<file path="src/rtl/aes_rx_block_packer.sv">
// aes_rx_block_packer
// Gathers a 32-byte frame from the UART byte receiver: 16 plaintext bytes,
// then 16 key bytes, each group MSB-first. The result is presented to the
// AES-128 core as one 128-bit plaintext and one 128-bit key.
//
// Handshake (valid/ready): blk_valid rises one clock after the 32nd byte
// strobe and stays high, with blk_plaintext/blk_key stable, until a cycle in
// which blk_valid && blk_ready. That cycle is the transfer. blk_ready is
// ignored while blk_valid is low.
//
// Inside a frame, an inter-byte timeout discards a partial frame. A byte
// that arrives while a finished frame is still unaccepted is dropped. Each
// of these events raises a one-cycle error pulse.
module aes_rx_block_packer #(
    parameter int TIMEOUT_CLKS = 17360,
    parameter int TO_W         = 15
) (
    input  logic         clk,
    input  logic         rst,
    input  logic [7:0]   rx_data,
    input  logic         rx_valid,
    output logic [127:0] blk_plaintext,
    output logic [127:0] blk_key,
    output logic         blk_valid,
    input  logic         blk_ready,
    output logic         busy,
    output logic [5:0]   byte_cnt,
    output logic         err_timeout,
    output logic         err_overrun
);

    // Last counter value that is still allowed. Reaching it with no byte
    // present means the frame has gone stale.
    localparam logic [TO_W-1:0] TO_LAST = TO_W'(TIMEOUT_CLKS - 1);

    typedef enum logic [1:0] {
        ST_IDLE = 2'd0,
        ST_PT   = 2'd1,
        ST_KEY  = 2'd2,
        ST_HOLD = 2'd3
    } state_t;

    state_t         state_q;
    state_t         state_d;
    logic [5:0]     byte_cnt_q;
    logic [5:0]     byte_cnt_d;
    logic [TO_W-1:0] to_cnt_q;
    logic [127:0]   pt_q;
    logic [127:0]   key_q;
    logic           err_to_q;
    logic           err_ov_q;

    // Per-cycle decisions made by the FSM
    logic           accept;    // rx_data is taken into the frame this cycle
    logic           expire;    // the partial frame times out this cycle
    logic           overrun;   // a byte is dropped because HOLD is blocked
    logic [4:0]     wr_idx;    // frame position the accepted byte goes to
    logic           in_frame;  // PT or KEY: the timeout is active

    assign in_frame = (state_q == ST_PT) || (state_q == ST_KEY);

    // Next state, next byte count and the accept/expire/overrun decisions
    always_comb begin
        state_d    = state_q;
        byte_cnt_d = byte_cnt_q;
        accept     = 1'b0;
        expire     = 1'b0;
        overrun    = 1'b0;
        wr_idx     = byte_cnt_q[4:0];
        case (state_q)
            ST_IDLE: begin
                wr_idx = 5'd0;
                if (rx_valid) begin
                    accept     = 1'b1;
                    state_d    = ST_PT;
                    byte_cnt_d = 6'd1;
                end
            end
            ST_PT: begin
                if (rx_valid) begin
                    // A byte that arrives on the expiry cycle still counts
                    accept     = 1'b1;
                    byte_cnt_d = byte_cnt_q + 6'd1;
                    if (byte_cnt_q == 6'd15) begin
                        state_d = ST_KEY;
                    end
                end else if (to_cnt_q == TO_LAST) begin
                    expire     = 1'b1;
                    state_d    = ST_IDLE;
                    byte_cnt_d = 6'd0;
                end
            end
            ST_KEY: begin
                if (rx_valid) begin
                    accept     = 1'b1;
                    byte_cnt_d = byte_cnt_q + 6'd1;
                    if (byte_cnt_q == 6'd31) begin
                        state_d = ST_HOLD;
                    end
                end else if (to_cnt_q == TO_LAST) begin
                    expire     = 1'b1;
                    state_d    = ST_IDLE;
                    byte_cnt_d = 6'd0;
                end
            end
            ST_HOLD: begin
                wr_idx = 5'd0;
                if (blk_ready) begin
                    // Handshake: a byte in the same cycle opens the next frame
                    if (rx_valid) begin
                        accept     = 1'b1;
                        state_d    = ST_PT;
                        byte_cnt_d = 6'd1;
                    end else begin
                        state_d    = ST_IDLE;
                        byte_cnt_d = 6'd0;
                    end
                end else if (rx_valid) begin
                    overrun = 1'b1;
                end
            end
            default: begin
                state_d    = ST_IDLE;
                byte_cnt_d = 6'd0;
            end
        endcase
    end

    // State and byte count registers
    always_ff @(posedge clk) begin
        if (rst) begin
            state_q    <= ST_IDLE;
            byte_cnt_q <= 6'd0;
        end else begin
            state_q    <= state_d;
            byte_cnt_q <= byte_cnt_d;
        end
    end

    // Inter-byte timeout counter: it runs only inside a frame and restarts on each byte
    always_ff @(posedge clk) begin
        if (rst || !in_frame || accept || expire) begin
            to_cnt_q <= '0;
        end else begin
            to_cnt_q <= to_cnt_q + TO_W'(1);
        end
    end

    // Frame data registers: write the accepted byte in place, wipe on timeout
    always_ff @(posedge clk) begin
        if (rst || expire) begin
            pt_q  <= '0;
            key_q <= '0;
        end else if (accept) begin
            for (int i = 0; i < 16; i++) begin
                if (!wr_idx[4] && (wr_idx[3:0] == 4'(i))) begin
                    pt_q[8*(15-i) +: 8] <= rx_data;
                end
                if (wr_idx[4] && (wr_idx[3:0] == 4'(i))) begin
                    key_q[8*(15-i) +: 8] <= rx_data;
                end
            end
        end
    end

    // One-cycle error pulses, registered from this cycle's decisions
    always_ff @(posedge clk) begin
        if (rst) begin
            err_to_q <= 1'b0;
            err_ov_q <= 1'b0;
        end else begin
            err_to_q <= expire;
            err_ov_q <= overrun;
        end
    end

    assign blk_plaintext = pt_q;
    assign blk_key       = key_q;
    assign blk_valid     = (state_q == ST_HOLD);
    assign busy          = in_frame;
    assign byte_cnt      = byte_cnt_q;
    assign err_timeout   = err_to_q;
    assign err_overrun   = err_ov_q;

endmodule

</file>
<file path="config.mk">
export PLATFORM = ihp-sg13g2
export DESIGN_NAME = aes_rx_block_packer
export DESIGN_NICKNAME = d
export VERILOG_FILES = /design/src/rtl/aes_rx_block_packer.sv
export SDC_FILE = /design/constraint.sdc
export NUM_CORES = 1
export LEC_CHECK = 0
export ABC_AREA = 1
export BUFFER_PORTS_ARGS = -buffer_cell sg13g2_buf_4
export CAP_MARGIN = 5
export CORE_AREA = 18 18 304 193
export CTS_CLUSTER_SIZE = 6
export DETAILED_ROUTE_END_ITERATION = 10
export DIE_AREA = 0 0 322 211
export PLACE_DENSITY = 0.77
export SYNTH_ARGS = -nofsm -noshare
export SYNTH_HDL_FRONTEND = slang
export SYNTH_SLANG_ARGS = --single-unit
</file>
<file path="constraint.sdc">
create_clock -name clk -period 3 [get_ports clk]
set_input_delay 0.45 -clock clk [delete_from_list [all_inputs] [get_ports clk]]
set_output_delay 0.45 -clock clk [all_outputs]
set_load 0.05 [all_outputs]
</file>
<file path="ihp-sg13g2_excerpts/config.mk">
# Excerpt of ihp-sg13g2/config.mk
# A value set with ?= is a default, which the design's own settings replace.
export DONT_USE_CELLS += \
sg13g2_lgcp_1 \
sg13g2_sighold \
sg13g2_slgcp_1 \
sg13g2_dfrbp_2
export IO_PLACER_V ?= Metal2
export IO_PLACER_H ?= Metal3
export MIN_ROUTING_LAYER    ?= Metal2
export MAX_ROUTING_LAYER    ?= Metal5
</file>
<file path="ihp-sg13g2_excerpts/tech.lef">
# Excerpt of ihp-sg13g2/lef/sg13g2_tech.lef
LAYER Metal1
  TYPE ROUTING ;
  DIRECTION HORIZONTAL ;
  PITCH 0.42 ;
  WIDTH 0.16 ;
END Metal1
LAYER Metal2
  TYPE ROUTING ;
  DIRECTION VERTICAL ;
  PITCH 0.48 ;
  WIDTH 0.20 ;
END Metal2
LAYER Metal3
  TYPE ROUTING ;
  DIRECTION HORIZONTAL ;
  PITCH 0.42 ;
  WIDTH 0.20 ;
END Metal3
LAYER Metal4
  TYPE ROUTING ;
  DIRECTION VERTICAL ;
  PITCH 0.48 ;
  WIDTH 0.20 ;
END Metal4
LAYER Metal5
  TYPE ROUTING ;
  DIRECTION HORIZONTAL ;
  PITCH 0.42 ;
  WIDTH 0.20 ;
END Metal5
# Excerpt of ihp-sg13g2/lef/sg13g2_stdcell.lef
SITE CoreSite
  CLASS CORE ;
  SIZE 0.48 BY 3.78 ;
END CoreSite
</file>
<file path="ihp-sg13g2_excerpts/setRC.tcl">
# Excerpt of ihp-sg13g2/setRC.tcl
# kohm/um and pF/um, for estimates until the routed wires are extracted.
set_layer_rc -layer Metal2 -resistance 2.53519E-03 -capacitance 1.69121E-04
set_layer_rc -layer Metal3 -resistance 1.54329E-03 -capacitance 1.82832E-04
set_layer_rc -layer Metal4 -resistance 6.31424E-04 -capacitance 1.66454E-04
set_layer_rc -layer Metal5 -resistance 6.84051E-04 -capacitance 8.57431E-05
set_wire_rc -signal -resistance 2.07259E-03 -capacitance 1.73072E-04
set_wire_rc -clock -resistance 2.48603E-03 -capacitance 1.44812E-04
</file>
<file path="ihp-sg13g2_excerpts/cells.lib">
/* Parts of the Liberty data used for synthesis and timing (excerpt, values as in the source). It
   holds, for a selection of cell families, the type with the most total area after synthesis (run
   1). Some cells of the worst setup path after layout (run 1) are included. Some of that path's
   arcs have their delay table, with only the index points near the path's slews and loads. Other
   cells, attributes and tables are omitted. */
/* ihp-sg13g2/lib/sg13g2_stdcell_typ_1p20V_25C.lib */
library (sg13g2_stdcell_typ_1p20V_25C) {
  delay_model : table_lookup;
  capacitive_load_unit (1,pf);
  leakage_power_unit : "1pW";
  time_unit : "1ns";
  voltage_unit : "1V";
  input_threshold_pct_fall : 50;
  input_threshold_pct_rise : 50;
  nom_temperature : 25;
  nom_voltage : 1.2;
  output_threshold_pct_fall : 50;
  output_threshold_pct_rise : 50;
  slew_lower_threshold_pct_fall : 20;
  slew_lower_threshold_pct_rise : 20;
  slew_upper_threshold_pct_fall : 80;
  slew_upper_threshold_pct_rise : 80;
  operating_conditions (sg13g2_stdcell_typ_1p20V_25C) {
    process : 1;
    temperature : 25;
    voltage : 1.2;
  }
  lu_table_template (TIMING_DELAY_7x7ds1) {
    variable_1 : input_net_transition;
    variable_2 : total_output_net_capacitance;
  }
  cell (sg13g2_a21oi_1) {
    area : 9.072;
    cell_leakage_power : 114.477;
    pin (Y) {
      direction : "output";
      function : "!((A1*A2)+B1)";
    }
    pin (A1) {
      direction : "input";
      capacitance : 0.00301392;
      rise_capacitance : 0.00298592;
      fall_capacitance : 0.00304192;
    }
    pin (A2) {
      direction : "input";
      capacitance : 0.00304949;
      rise_capacitance : 0.00309582;
      fall_capacitance : 0.00300316;
    }
    pin (B1) {
      direction : "input";
      capacitance : 0.00287829;
      rise_capacitance : 0.0029488;
      fall_capacitance : 0.00280779;
    }
  }
  cell (sg13g2_and2_1) {
    area : 9.072;
    pin (X) {
      direction : "output";
      function : "(A*B)";
      timing () {
        related_pin : "A";
        timing_sense : positive_unate;
        timing_type : combinational;
        cell_rise (TIMING_DELAY_7x7ds1) {
          index_1 ("0.174, 0.3294");
          index_2 ("0.0234, 0.039");
          values ( \
            "0.190195, 0.234048", \
            "0.222967, 0.266575" \
          );
        }
      }
    }
    pin (A) {
      direction : "input";
      capacitance : 0.00254256;
      rise_capacitance : 0.00254437;
      fall_capacitance : 0.00254074;
    }
    pin (B) {
      direction : "input";
      capacitance : 0.00253612;
      rise_capacitance : 0.0025895;
      fall_capacitance : 0.00248274;
    }
  }
  cell (sg13g2_buf_1) {
    area : 7.2576;
    pin (X) {
      direction : "output";
      function : "A";
      timing () {
        related_pin : "A";
        timing_sense : positive_unate;
        timing_type : combinational;
        cell_rise (TIMING_DELAY_7x7ds1) {
          index_1 ("0.0966, 0.174");
          index_2 ("0.0234, 0.039");
          values ( \
            "0.149228, 0.192875", \
            "0.170779, 0.214343" \
          );
        }
      }
    }
    pin (A) {
      direction : "input";
      capacitance : 0.00226339;
      rise_capacitance : 0.00229273;
      fall_capacitance : 0.00223405;
    }
  }
  cell (sg13g2_buf_8) {
    area : 23.5872;
    cell_leakage_power : 692.69;
    pin (X) {
      direction : "output";
      function : "A";
    }
    pin (A) {
      direction : "input";
      capacitance : 0.00856578;
      rise_capacitance : 0.00870885;
      fall_capacitance : 0.00842272;
    }
  }
  cell (sg13g2_dfrbpq_1) {
    area : 48.9888;
    cell_leakage_power : 510.516;
    pin (Q) {
      direction : "output";
      function : "IQ";
    }
    pin (CLK) {
      direction : "input";
      capacitance : 0.00276968;
      rise_capacitance : 0.00296935;
      fall_capacitance : 0.00253673;
    }
    pin (D) {
      direction : "input";
      capacitance : 0.00141962;
      rise_capacitance : 0.00140953;
      fall_capacitance : 0.00142972;
    }
    pin (RESET_B) {
      direction : "input";
      capacitance : 0.00508666;
      rise_capacitance : 0.00509659;
      fall_capacitance : 0.00507838;
    }
    ff (IQ,IQN) {
      clear : "RESET_B'";
      clocked_on : "CLK";
      next_state : "D";
    }
  }
  cell (sg13g2_inv_1) {
    area : 5.4432;
    pin (Y) {
      direction : "output";
      function : "!(A)";
      timing () {
        related_pin : "A";
        timing_sense : negative_unate;
        timing_type : combinational;
        cell_fall (TIMING_DELAY_7x7ds1) {
          index_1 ("0.0966, 0.174");
          index_2 ("0.001, 0.0234");
          values ( \
            "0.0396842, 0.11785", \
            "0.0504068, 0.151895" \
          );
        }
      }
    }
    pin (A) {
      direction : "input";
      capacitance : 0.00286745;
      rise_capacitance : 0.0029192;
      fall_capacitance : 0.00281571;
    }
  }
  cell (sg13g2_nor2_2) {
    area : 10.8864;
    pin (Y) {
      direction : "output";
      function : "!(A+B)";
      timing () {
        related_pin : "B";
        timing_sense : negative_unate;
        timing_type : combinational;
        cell_fall (TIMING_DELAY_7x7ds1) {
          index_1 ("0.0966, 0.174, 0.3294");
          index_2 ("0.039, 0.0648");
          values ( \
            "0.10944, 0.141944", \
            "0.141504, 0.180362", \
            "0.188545, 0.239802" \
          );
        }
      }
    }
    pin (A) {
      direction : "input";
      capacitance : 0.00580332;
      rise_capacitance : 0.0057576;
      fall_capacitance : 0.00584904;
    }
    pin (B) {
      direction : "input";
      capacitance : 0.00560432;
      rise_capacitance : 0.00575112;
      fall_capacitance : 0.00545751;
    }
  }
  cell (sg13g2_o21ai_1) {
    area : 9.072;
    cell_leakage_power : 126.64;
    pin (Y) {
      direction : "output";
      function : "!((A1+A2)*B1)";
      timing () {
        related_pin : "A2";
        timing_sense : negative_unate;
        timing_type : combinational;
        cell_fall (TIMING_DELAY_7x7ds1) {
          index_1 ("0.0186, 0.0966, 0.174");
          index_2 ("0.001, 0.0234, 0.039");
          values ( \
            "0.0393224, 0.133673, 0.19786", \
            "0.0625656, 0.168741, 0.233757", \
            "0.0752713, 0.197652, 0.26575" \
          );
        }
      }
    }
    pin (A1) {
      direction : "input";
      capacitance : 0.00337155;
      rise_capacitance : 0.00346418;
      fall_capacitance : 0.00327892;
    }
    pin (A2) {
      direction : "input";
      capacitance : 0.0033406;
      rise_capacitance : 0.00352754;
      fall_capacitance : 0.00315366;
    }
    pin (B1) {
      direction : "input";
      capacitance : 0.00320963;
      rise_capacitance : 0.00329962;
      fall_capacitance : 0.00311964;
    }
  }
}
</file>
[Use of the excerpt's cells after synthesis (run 1)]
Instances and area
  dfrbpq_1: count 281, area 13765.9 um2
  a21oi_1: count 268, area 2431.3 um2
  o21ai_1: count 247, area 2240.8 um2
  buf_8: count 40, area 943.5 um2
  and2_1: count 32, area 290.3 um2
  buf_1: count 29, area 210.5 um2
  inv_1: count 34, area 185.1 um2
  nor2_2: count 1, area 10.9 um2
  other types (19): count 193, area 1799.8 um2
  total: count 1125, area 21878.0 um2

[Slew, load and delay along the final worst setup path (run 1)]
With extracted wires. A load is pins plus wire; the timer also models wire resistance, so a delay can differ from the table's value at that load.
Launch
  path kind: reg2reg
  launch clock arrival: 0.2676 ns
Arc by arc
  dfrbpq_1: arc CLK->Q, transitions rise->rise, input wire delay 0.0000 ns, slew at the input 0.0222 ns, fanout 6, load 0.0235 pF, arc delay 0.2236 ns, arrival at the output 0.4912 ns
  inv_1: arc A->Y, transitions rise->fall, input wire delay 0.0001 ns, slew at the input 0.1014 ns, fanout 2, load 0.0098 pF, arc delay 0.0716 ns, arrival at the output 0.5630 ns
  nor2_1: arc B->Y, transitions fall->rise, input wire delay 0.0001 ns, slew at the input 0.0508 ns, fanout 3, load 0.0150 pF, arc delay 0.1308 ns, arrival at the output 0.6938 ns
  nor2_2: arc B->Y, transitions rise->fall, input wire delay 0.0001 ns, slew at the input 0.1403 ns, fanout 7, load 0.0514 pF, arc delay 0.1443 ns, arrival at the output 0.8383 ns
  inv_8: arc A->Y, transitions fall->rise, input wire delay 0.0008 ns, slew at the input 0.1090 ns, fanout 8, load 0.0392 pF, arc delay 0.0517 ns, arrival at the output 0.8908 ns
  nand3_1: arc A->Y, transitions rise->fall, input wire delay 0.0004 ns, slew at the input 0.0409 ns, fanout 4, load 0.0197 pF, arc delay 0.1677 ns, arrival at the output 1.0590 ns
  nor2_1: arc B->Y, transitions fall->rise, input wire delay 0.0002 ns, slew at the input 0.1829 ns, fanout 2, load 0.0319 pF, arc delay 0.2896 ns, arrival at the output 1.3488 ns
  and2_1: arc A->X, transitions rise->rise, input wire delay 0.0006 ns, slew at the input 0.2822 ns, fanout 6, load 0.0311 pF, arc delay 0.2342 ns, arrival at the output 1.5836 ns
  buf_1: arc A->X, transitions rise->rise, input wire delay 0.0006 ns, slew at the input 0.1354 ns, fanout 6, load 0.0276 pF, arc delay 0.1717 ns, arrival at the output 1.7559 ns
  buf_1: arc A->X, transitions rise->rise, input wire delay 0.0002 ns, slew at the input 0.1188 ns, fanout 6, load 0.0287 pF, arc delay 0.1700 ns, arrival at the output 1.9261 ns
  o21ai_1: arc A2->Y, transitions rise->fall, input wire delay 0.0004 ns, slew at the input 0.1231 ns, fanout 1, load 0.0050 pF, arc delay 0.0871 ns, arrival at the output 2.0136 ns
  a21oi_1: arc B1->Y, transitions fall->rise, input wire delay 0.0000 ns, slew at the input 0.0573 ns, fanout 1, load 0.0042 pF, arc delay 0.0773 ns, arrival at the output 2.0909 ns
At the end point
  data arrival time: 2.0909 ns
  required time: 3.1356 ns
  path slack: 1.0447 ns

==> impl_metrics.ini, run 1 <==
[floorplanning]
die_w_um = 322
die_h_um = 211
die_area_um2 = 67940
coreArea_um2 = 49660
initial_core_util = 0.4406
n_tap_cell = 0
io_pins = 278
rows = 46

[sta]
relSlewSlack = 0.8374
fanout_violations = 0
worst-slew-pin-transition_ps = 407.7
rsz0062_at_grt = false
fmax_ghz = 0.5114
fin_crit_sh = 0.6518
maxSlewViolCount = 0
fin_skew_ps = 4.901
hold_violations = 0
tns_ps = 0
finalSetupViolations = 0
layout_min_cycle_time_ps = 1955

[power]
p_leak_nw = 1473
clockPowerShare = 0.420
p_sw_frac = 0.1605
p_int_mw = 7.969
peakVddDrop_mv = 5.575
power-per-cell-area_nw_per_um2 = 318.1
seq_power_share = 0.542
switching_power_mw = 1.524
combPwrFrac = 0.038

[route]
vias_per_cell = 5.598
drtIter0Drc = 489
wl_metal4_um = 614
drc_errors = 0
dr.pass1.iters = 4
wl_per_cell_um = 30.02
routed_wl_mm = 53.05
vias = 9892
ant_nets = 0
metal3_wirelength_mm = 25.21
wl_metal2_mm = 27.19

[yosys]
yosysWarnings = 1
synthCells = 1125
synth_area_leader_cell = dfrbpq_1
netlist.area_leader.share = 0.6292
synth_area_per_cell_um2 = 19.45
synth_ff_type = dfrbpq_1
yosysMostFrequentCell = dfrbpq_1
synthTopCellsByCount = dfrbpq_1, a21oi_1, o21ai_1
yosys-top-cells-area = dfrbpq_1, a21oi_1, o21ai_1
syn_area_um2 = 21880
synth-seq-cells = 281
synthDistinctLibCells = 27
ys_seq_area_frac = 0.6292

[clock_network]
htreeDepth = 3
root_buffer = buf_16
clock_sinks = 281
path_clk_slew_ps = 20
cts_tree = built
clock_path_buffers = 3
holdBufCountCts = 0
clock_latency_ps = 270
cts_buffers = 56
cts_resized = 0
cts_setup_buffers = 0

[critical_path]
cp.arrival_ps = 2090
crit_path_cell_trace = inv_1 -> nor2_1 -> nor2_2 -> inv_8 -> nand3_1 -> nor2_1 -> and2_1 -> buf_1 -> buf_1 -> o21ai_1 -> a21oi_1
worst-setup-path-type = reg -> reg
cp-end-kind = register
max_stage_delay_ps = 290
crit_path_max_fanout = 8
slowest_stage = nor2_1
crit_path_start_kind = register
required_ps = 3140

[final_layout]
diodes = 0
area_growth_pct = 36.42
layout-drive-gt1-share = 0.2003
final_cell_count_no_fill = 1767
fin_util = 0.6010
nNetsFinal = 1779

[place]
dp.final_hpwl_mm = 41.95
portBuffers = 277
place_inst = 1709
gp_congestion = 0.5801

[global_route]
antenna_found_initial = 0
grt_max_degree = 9
first_global_vias = 10250
grt_use_total = 0.1008
grt-ovfl-total = 0
grt_first_pass_wirelength_mm = 78.93

[flow_run]
cap_violations = 0

[outcome]
run_status = finished, final reports clean

[hold_path]
hold_class = reg -> reg
## kinds of logic (layout without fill, tap and decap cells)
group | after synthesis | after routing | share of synthesized area
other cells | 1 | 281 | 0.0003317
simple gates | 169 | 169 | 0.06527
compound gates | 518 | 518 | 0.2152
xor+xnor | 1 | 1 | 0.0006635
flops | 281 | 281 | 0.6292
buf+inv | 155 | 517 | 0.08932
## area by class of cell
class / count / area, um^2
sequential: 281 / 13770
clock inverter: 1 / 5.443
clock buffer: 57 / 2586
multi-input combinational: 688 / 6151
timing repair buffer: 423 / 5088
tie: 281 / 2039
inverter: 36 / 210.5
fill: 2521 / 19820
## through the flow
step                power, mW  area, um^2  hold WS, ps  setup WS, ps
floorplan               5.421       23910        257.7          1552
global placement        5.533       27250        270.1         995.8
detailed placement      5.539       27250        292.5         957.1
CTS                     9.510       29850        297.7          1028
global route            9.697       29850        317.1         827.6
finish                  9.494       29850        286.9          1045
## registers in the layout, indices dropped and copies added, names as in the netlist
signal         cells
blk_plaintext    128
to_cnt_q          15
byte_cnt           6
err_overrun        1
err_timeout        1
state_q            2
blk_key          128
## power by group through the flow
stage | clock, mW | combinational (mW) | sequential [mW]
floorplan | 0 | 0.199 | 5.22
global route | 4.15 | 0.402 | 5.15
CTS | 4.01 | 0.358 | 5.14
global placement | 0 | 0.352 | 5.18
finish | 3.98 | 0.365 | 5.15
detailed placement | 0 | 0.356 | 5.18
## worst paths after layout
path                                   from                 to  slack, ps  depth (start not counted)
worst max-delay path             state_q[1]  blk_plaintext[52]       1040                         11
worst min register to register  to_cnt_q[0]        to_cnt_q[0]        290                          1
worst max register to register   state_q[1]  blk_plaintext[52]       1040                         11
worst min-delay path            to_cnt_q[0]        to_cnt_q[0]        290                          1
## cells in the final DEF, fill, tap and decap left out, types with 2 or more instances in the layout
cell type / n
nand2_2: 6
nor2b_1: 2
buf_16: 57
buf_2: 4
nand3_1: 8
o21ai_1: 247
and2_1: 32
dfrbpq_1: 281
nand2b_1: 2
buf_4: 277
nor3_1: 21
nor2_1: 70
inv_1: 35
a22oi_1: 2
tiehi: 281
nor3_2: 5
a21oi_1: 268
nand2_1: 19
buf_1: 142
## critical path: cells and delay by family, from the launching register on
kind	cells	cell delay, ps
AO/OA/AOI/OAI	2	170
buffers and inverters	4	460
flip-flops	1	220
AND/OR/NAND/NOR	5	960
## metal layers
metal	up-vias	global-route usage	share of wire
Metal5	-	0	0.00079
Metal4	8	0.0004397	0.012
Metal3	163	0.1747	0.48
Metal2	4612	0.2335	0.51
Metal1	5109	-	-
No activity file was read; power rests on OpenSTA's default activity.
==> run 2, diff against run 1 <==
Clock period 3 ns to 1.8 ns, I/O delays scaled along.
==> run 2 against run 1 <==
Compared with the run above: worst setup slack got worse by 940 ps; first-iteration DRC count shrank 19%; clock skew is 0.72 ps lower; clock power is 66% higher; register-to-register slack lost 940 ps; total power is 67% higher; die area unchanged; clock-buffer cell count did not move; largest cell class unchanged.
==> impl_metrics.ini, run 2 (same netlist as run 1, synthesis figures left out) <==
[place]
place_inst = 1731
gp_congestion = 0.5836
dp.final_hpwl_mm = 42.18
portBuffers = 277

[critical_path]
crit_path_max_fanout = 8
rrSetupSlack_ps = 100
startpoint = state_q[1]
cp-end-kind = register
cp.arrival_ps = 1830
crit_path_start_kind = register
required_ps = 1940
r2r_start = state_q[1]
worst-setup-path-type = reg -> reg

[final_layout]
area_growth_pct = 37.97
nNetsFinal = 1802
layout-drive-gt1-share = 0.2212
fillers = 2454
diodes = 0
final_common_cell = buf_4
layout_common_cells = buf_4, dfrbpq_1, tiehi
fin_util = 0.6079
final_cell_count_no_fill = 1790

[sta]
fmax_ghz = 0.5899
worst-slew-pin-transition_ps = 338.9
fin_skew_ps = 4.185
fin_crit_sh = 0.9418
layout_min_cycle_time_ps = 1695
finalSetupViolations = 0
relSlewSlack = 0.8649
maxSlewViolCount = 0
fanout_violations = 0
hold_violations = 0

[floorplanning]
rows = 46
coreArea_um2 = 49660
initial_core_util = 0.4406
die_w_um = 322
n_tap_cell = 0
io_pins = 278
die_h_um = 211
die_area_um2 = 67940

[clock_network]
root_buffer = buf_16
clock_path_buffers = 3
cts_buffers = 56
holdBufCountCts = 0
clock_latency_ps = 270
path_clk_slew_ps = 20
cts_tree = built
clock_sinks = 281
htreeDepth = 3

[hold_path]
worstHoldStart = rx_data[7]
hold_class = in -> reg

[route]
routed_wl_mm = 53.36
drc_errors = 0
wl_per_cell_um = 29.81
highest_layer = Metal4
metal3_wirelength_mm = 25.06
wl_metal4_um = 638
vias = 9993
ant_nets = 0
vias_per_cell = 5.583
wl_metal2_mm = 27.67
drtIter0Drc = 397
dr.pass1.iters = 4

[power]
p_leak_nw = 1467
power-per-cell-area_nw_per_um2 = 524.8
switching_power_mw = 2.532
peakVddDrop_mv = 7.048
combPwrFrac = 0.041
clockPowerShare = 0.418
p_total_mw = 15.84
p_sw_frac = 0.1599
seq_power_share = 0.541
p_int_mw = 13.31

[global_route]
grt_use_total = 0.1016
antenna_found_initial = 0
grt_first_pass_wirelength_mm = 79.75
grt-ovfl-total = 0
first_global_vias = 10400
grt_max_degree = 9

[flow_run]
cap_violations = 0

[outcome]
run_status = finished, final reports clean
[run 2: power by group through the flow]
stage	clock network [mW]	registers, mW	logic, mW
6_report	6.61	8.58	0.651
5_1_grt	6.90	8.58	0.710
4_1_cts	6.66	8.58	0.620
3_5_place_dp	0	8.64	0.614
3_3_place_gp	0	8.64	0.605
2_1_floorplan	0	8.70	0.331
[run 2: layer usage]
layer | track usage | up-vias
Metal1 | - | 5158
Metal2 | 0.2355 | 4686
Metal3 | 0.1753 | 149
Metal4 | 0.001193 | 0
Metal5 | 0 | -
[run 2: timing repair]
item,4_1_cts,5_1_grt
pin swaps,0,1
setup endpoints to repair,1,73
resized for setup,1,20
setup buffers,0,1
[run 2: stage by stage]
step                instance area [um^2]  worst slack [ps]  hold slack [ps]  TNS (ps)
floorplan                          23910             351.9            257.7         0
global placement                   27510             130.6            270.5         0
detailed placement                 27520             36.12            281.4         0
CTS                                30120             28.45            209.8         0
global route                       30190            -4.037            229.9    -9.948
finish                             30190             104.8            233.2         0
[run 2: final timing paths]
check | endpoint | depth (start not counted)
max | blk_plaintext[91] | 11
min | blk_plaintext[127] | 3
max reg2reg | blk_plaintext[91] | 11
min reg2reg | to_cnt_q[0] | 1
[run 2: layout make-up]
class	count	area [um^2]	share of cell area
inverter	36	210.5	0.006972
sequential	281	13770	0.4560
multi-input combinational	688	6189	0.2050
clock buffer	57	2586	0.08565
tie	281	2039	0.06756
clock inverter	1	5.443	0.0001803
timing repair buffer	446	5391	0.1786
[run 2: critical path: stages (launching register included)]
cell and delay, ps:
dfrbpq_1 220, inv_1 70, nor2_1 80, nor2_2 160, inv_8 60, a21oi_2 120, buf_2 120, buf_1 140
and2_1 230, buf_1 210, o21ai_1 90, a21oi_1 70
==> run 3, diff against run 2 <==
Clock period 1.8 ns to 1.93 ns, I/O delays scaled along.
==> run 3 against run 2 <==
Compared with the run above: worst setup slack better by 50 ps; register-to-register slack better by 50 ps; total power decreased by 6.6%; die area is the same; first-iteration DRC count is 8.6% higher; sequential cell count unchanged; core utilization shrank 0.27 points; sequential power is 6.8% lower; via count decreased by 0.82%; clock-buffer cell count unchanged; wire length is 0.83% lower; critical path type unchanged; critical endpoint is now blk_plaintext[72].
==> impl_metrics.ini, run 3 (same netlist as run 1, synthesis figures left out) <==
[outcome]
run_status = finished, final reports clean

[power]
peakVddDrop_mv = 16.15
p_leak_nw = 1471
power-per-cell-area_nw_per_um2 = 492.3

[place]
portBuffers = 277
place_inst = 1726
gp_congestion = 0.5810
place_area_um2 = 27440
dp.final_hpwl_mm = 41.89

[clock_network]
clock_path_buffers = 3
cts_buffers = 56
clock_latency_ps = 270
path_clk_slew_ps = 20
cts_tree = built
clock_sinks = 281
holdBufCountCts = 0
root_buffer = buf_16
htreeDepth = 3

[critical_path]
path_depth = 10
cp-end-kind = register
crit_path_start_kind = register
crit_path_max_fanout = 8
cpLargestDelayFamily = simple AND/OR/NAND/NOR gates
max_stage_delay_ps = 260
cp.arrival_ps = 1910
setup.worst_path.end = blk_plaintext[72]
required_ps = 2070
timing.rr.end = blk_plaintext[72]
rrSetupSlack_ps = 160
crit_path_cell_trace = inv_1 -> nor2_1 -> nor2_2 -> inv_8 -> nand3_1 -> nor3_1 -> and2_1 -> buf_1 -> o21ai_1 -> a21oi_1
worstPathBufferInverterCount = 3
r2r_start = state_q[1]
worst-setup-path-type = reg -> reg
startpoint = state_q[1]
reg2reg_depth = 10
slowest_stage = and2_1

[route]
vias = 9911
drc_errors = 0
ant_nets = 0
vias_per_cell = 5.549
dr.pass1.iters = 5
wl_per_cell_um = 29.63
routed_wl_mm = 52.92
drtIter0Drc = 431

[final_layout]
final_area_um2 = 30050
layout_common_cells = buf_4, dfrbpq_1, tiehi
fillers = 2433
diodes = 0
layout-drive-gt1-share = 0.2066
final_common_cell = buf_4
final_cell_count_no_fill = 1786
area_growth_pct = 37.36
nNetsFinal = 1798

[floorplanning]
die_area_um2 = 67940
die_h_um = 211
initial_core_util = 0.4406
die_w_um = 322
rows = 46
io_pins = 278
n_tap_cell = 0
coreArea_um2 = 49660

[sta]
relSlewSlack = 0.8453
tns_ps = 0
fin_skew_ps = 4.893
fmax_ghz = 0.5634
layout_min_cycle_time_ps = 1775
maxSlewViolCount = 0
whs_ps = 270.9
finalSetupViolations = 0
fanout_violations = 0
rsz0062_at_grt = false
fin_crit_sh = 0.9196
worst-slew-pin-transition_ps = 387.8
hold_violations = 0

[flow_run]
cap_violations = 0

[global_route]
grt-ovfl-total = 0
grt_max_degree = 9
antenna_found_initial = 0
grt_use_total = 0.1006
grt_first_pass_wirelength_mm = 78.84
first_global_vias = 10170

[hold_path]
hold_class = in -> reg
holdPathStages = 4
## run 3: changes by cell type in the layout (fill, tap and decap cells not counted)
cell,delta
nor2_2,-3
buf_4,-3
nor2_1,+3
nor3_2,-1
nor3_1,+1
and2_2,-10
and2_1,+10
buf_8,-2
buf_2,-8
buf_1,+9
## run 3: area by class of cell
type,instances,area [um^2],share of cell area
timing repair buffer,442,5293,0.1761
tie,281,2039,0.06786
multi-input combinational,688,6153,0.2047
inverter,36,210.5,0.007004
clock inverter,1,5.443,0.0001811
sequential,281,13770,0.4581
clock buffer,57,2586,0.08604
## run 3: worst register-to-register path: stages, from the launching register on
cell      delay (ps)
dfrbpq_1         220
inv_1             70
nor2_1           150
nor2_2           150
inv_8             50
nand3_1          150
nor3_1           220
and2_1           260
buf_1            210
o21ai_1           90
a21oi_1           80
## run 3: how the worst min path moves through the flow
stage,from,endpoint,slack (ps)
finish,blk_ready,err_overrun,270
global placement,to_cnt_q[0],to_cnt_q[0],270
CTS,rx_valid,err_overrun,240
detailed placement,to_cnt_q[0],to_cnt_q[0],290
global route,rx_valid,err_overrun,260
floorplan,to_cnt_q[0],to_cnt_q[0],260
## run 3: timing repair
action | in CTS | in global routing
endpoints found under the setup margin | 0 | 7
gates resized for setup | 0 | 2
setup buffers | 0 | 2
## run 3: stage by stage
stage,total power [mW],setup WS [ps],util
6_report,14.79,155.1,0.6052
5_1_grt,15.11,0.6484,0.6052
3_3_place_gp,8.611,296.9,0.5525
2_1_floorplan,8.426,481.9,-
3_5_place_dp,8.623,136.7,0.5526
4_1_cts,14.80,121.5,0.6048
## run 3: where the power goes
part / switching (mW) / internal (mW)
clock: 1.92 / 4.29
sequential: 0.0301 / 7.97
combinational: 0.438 / 0.146
total: 2.39 / 12.4
## run 3: routing by layer
metal | up-vias | track usage | wire length, um
Metal1 | 5145 | - | -
Metal2 | 4625 | 0.2372 | 27290
Metal3 | 141 | 0.1703 | 24820
Metal4 | 0 | 0.001382 | 805
Metal5 | - | 0 | 0
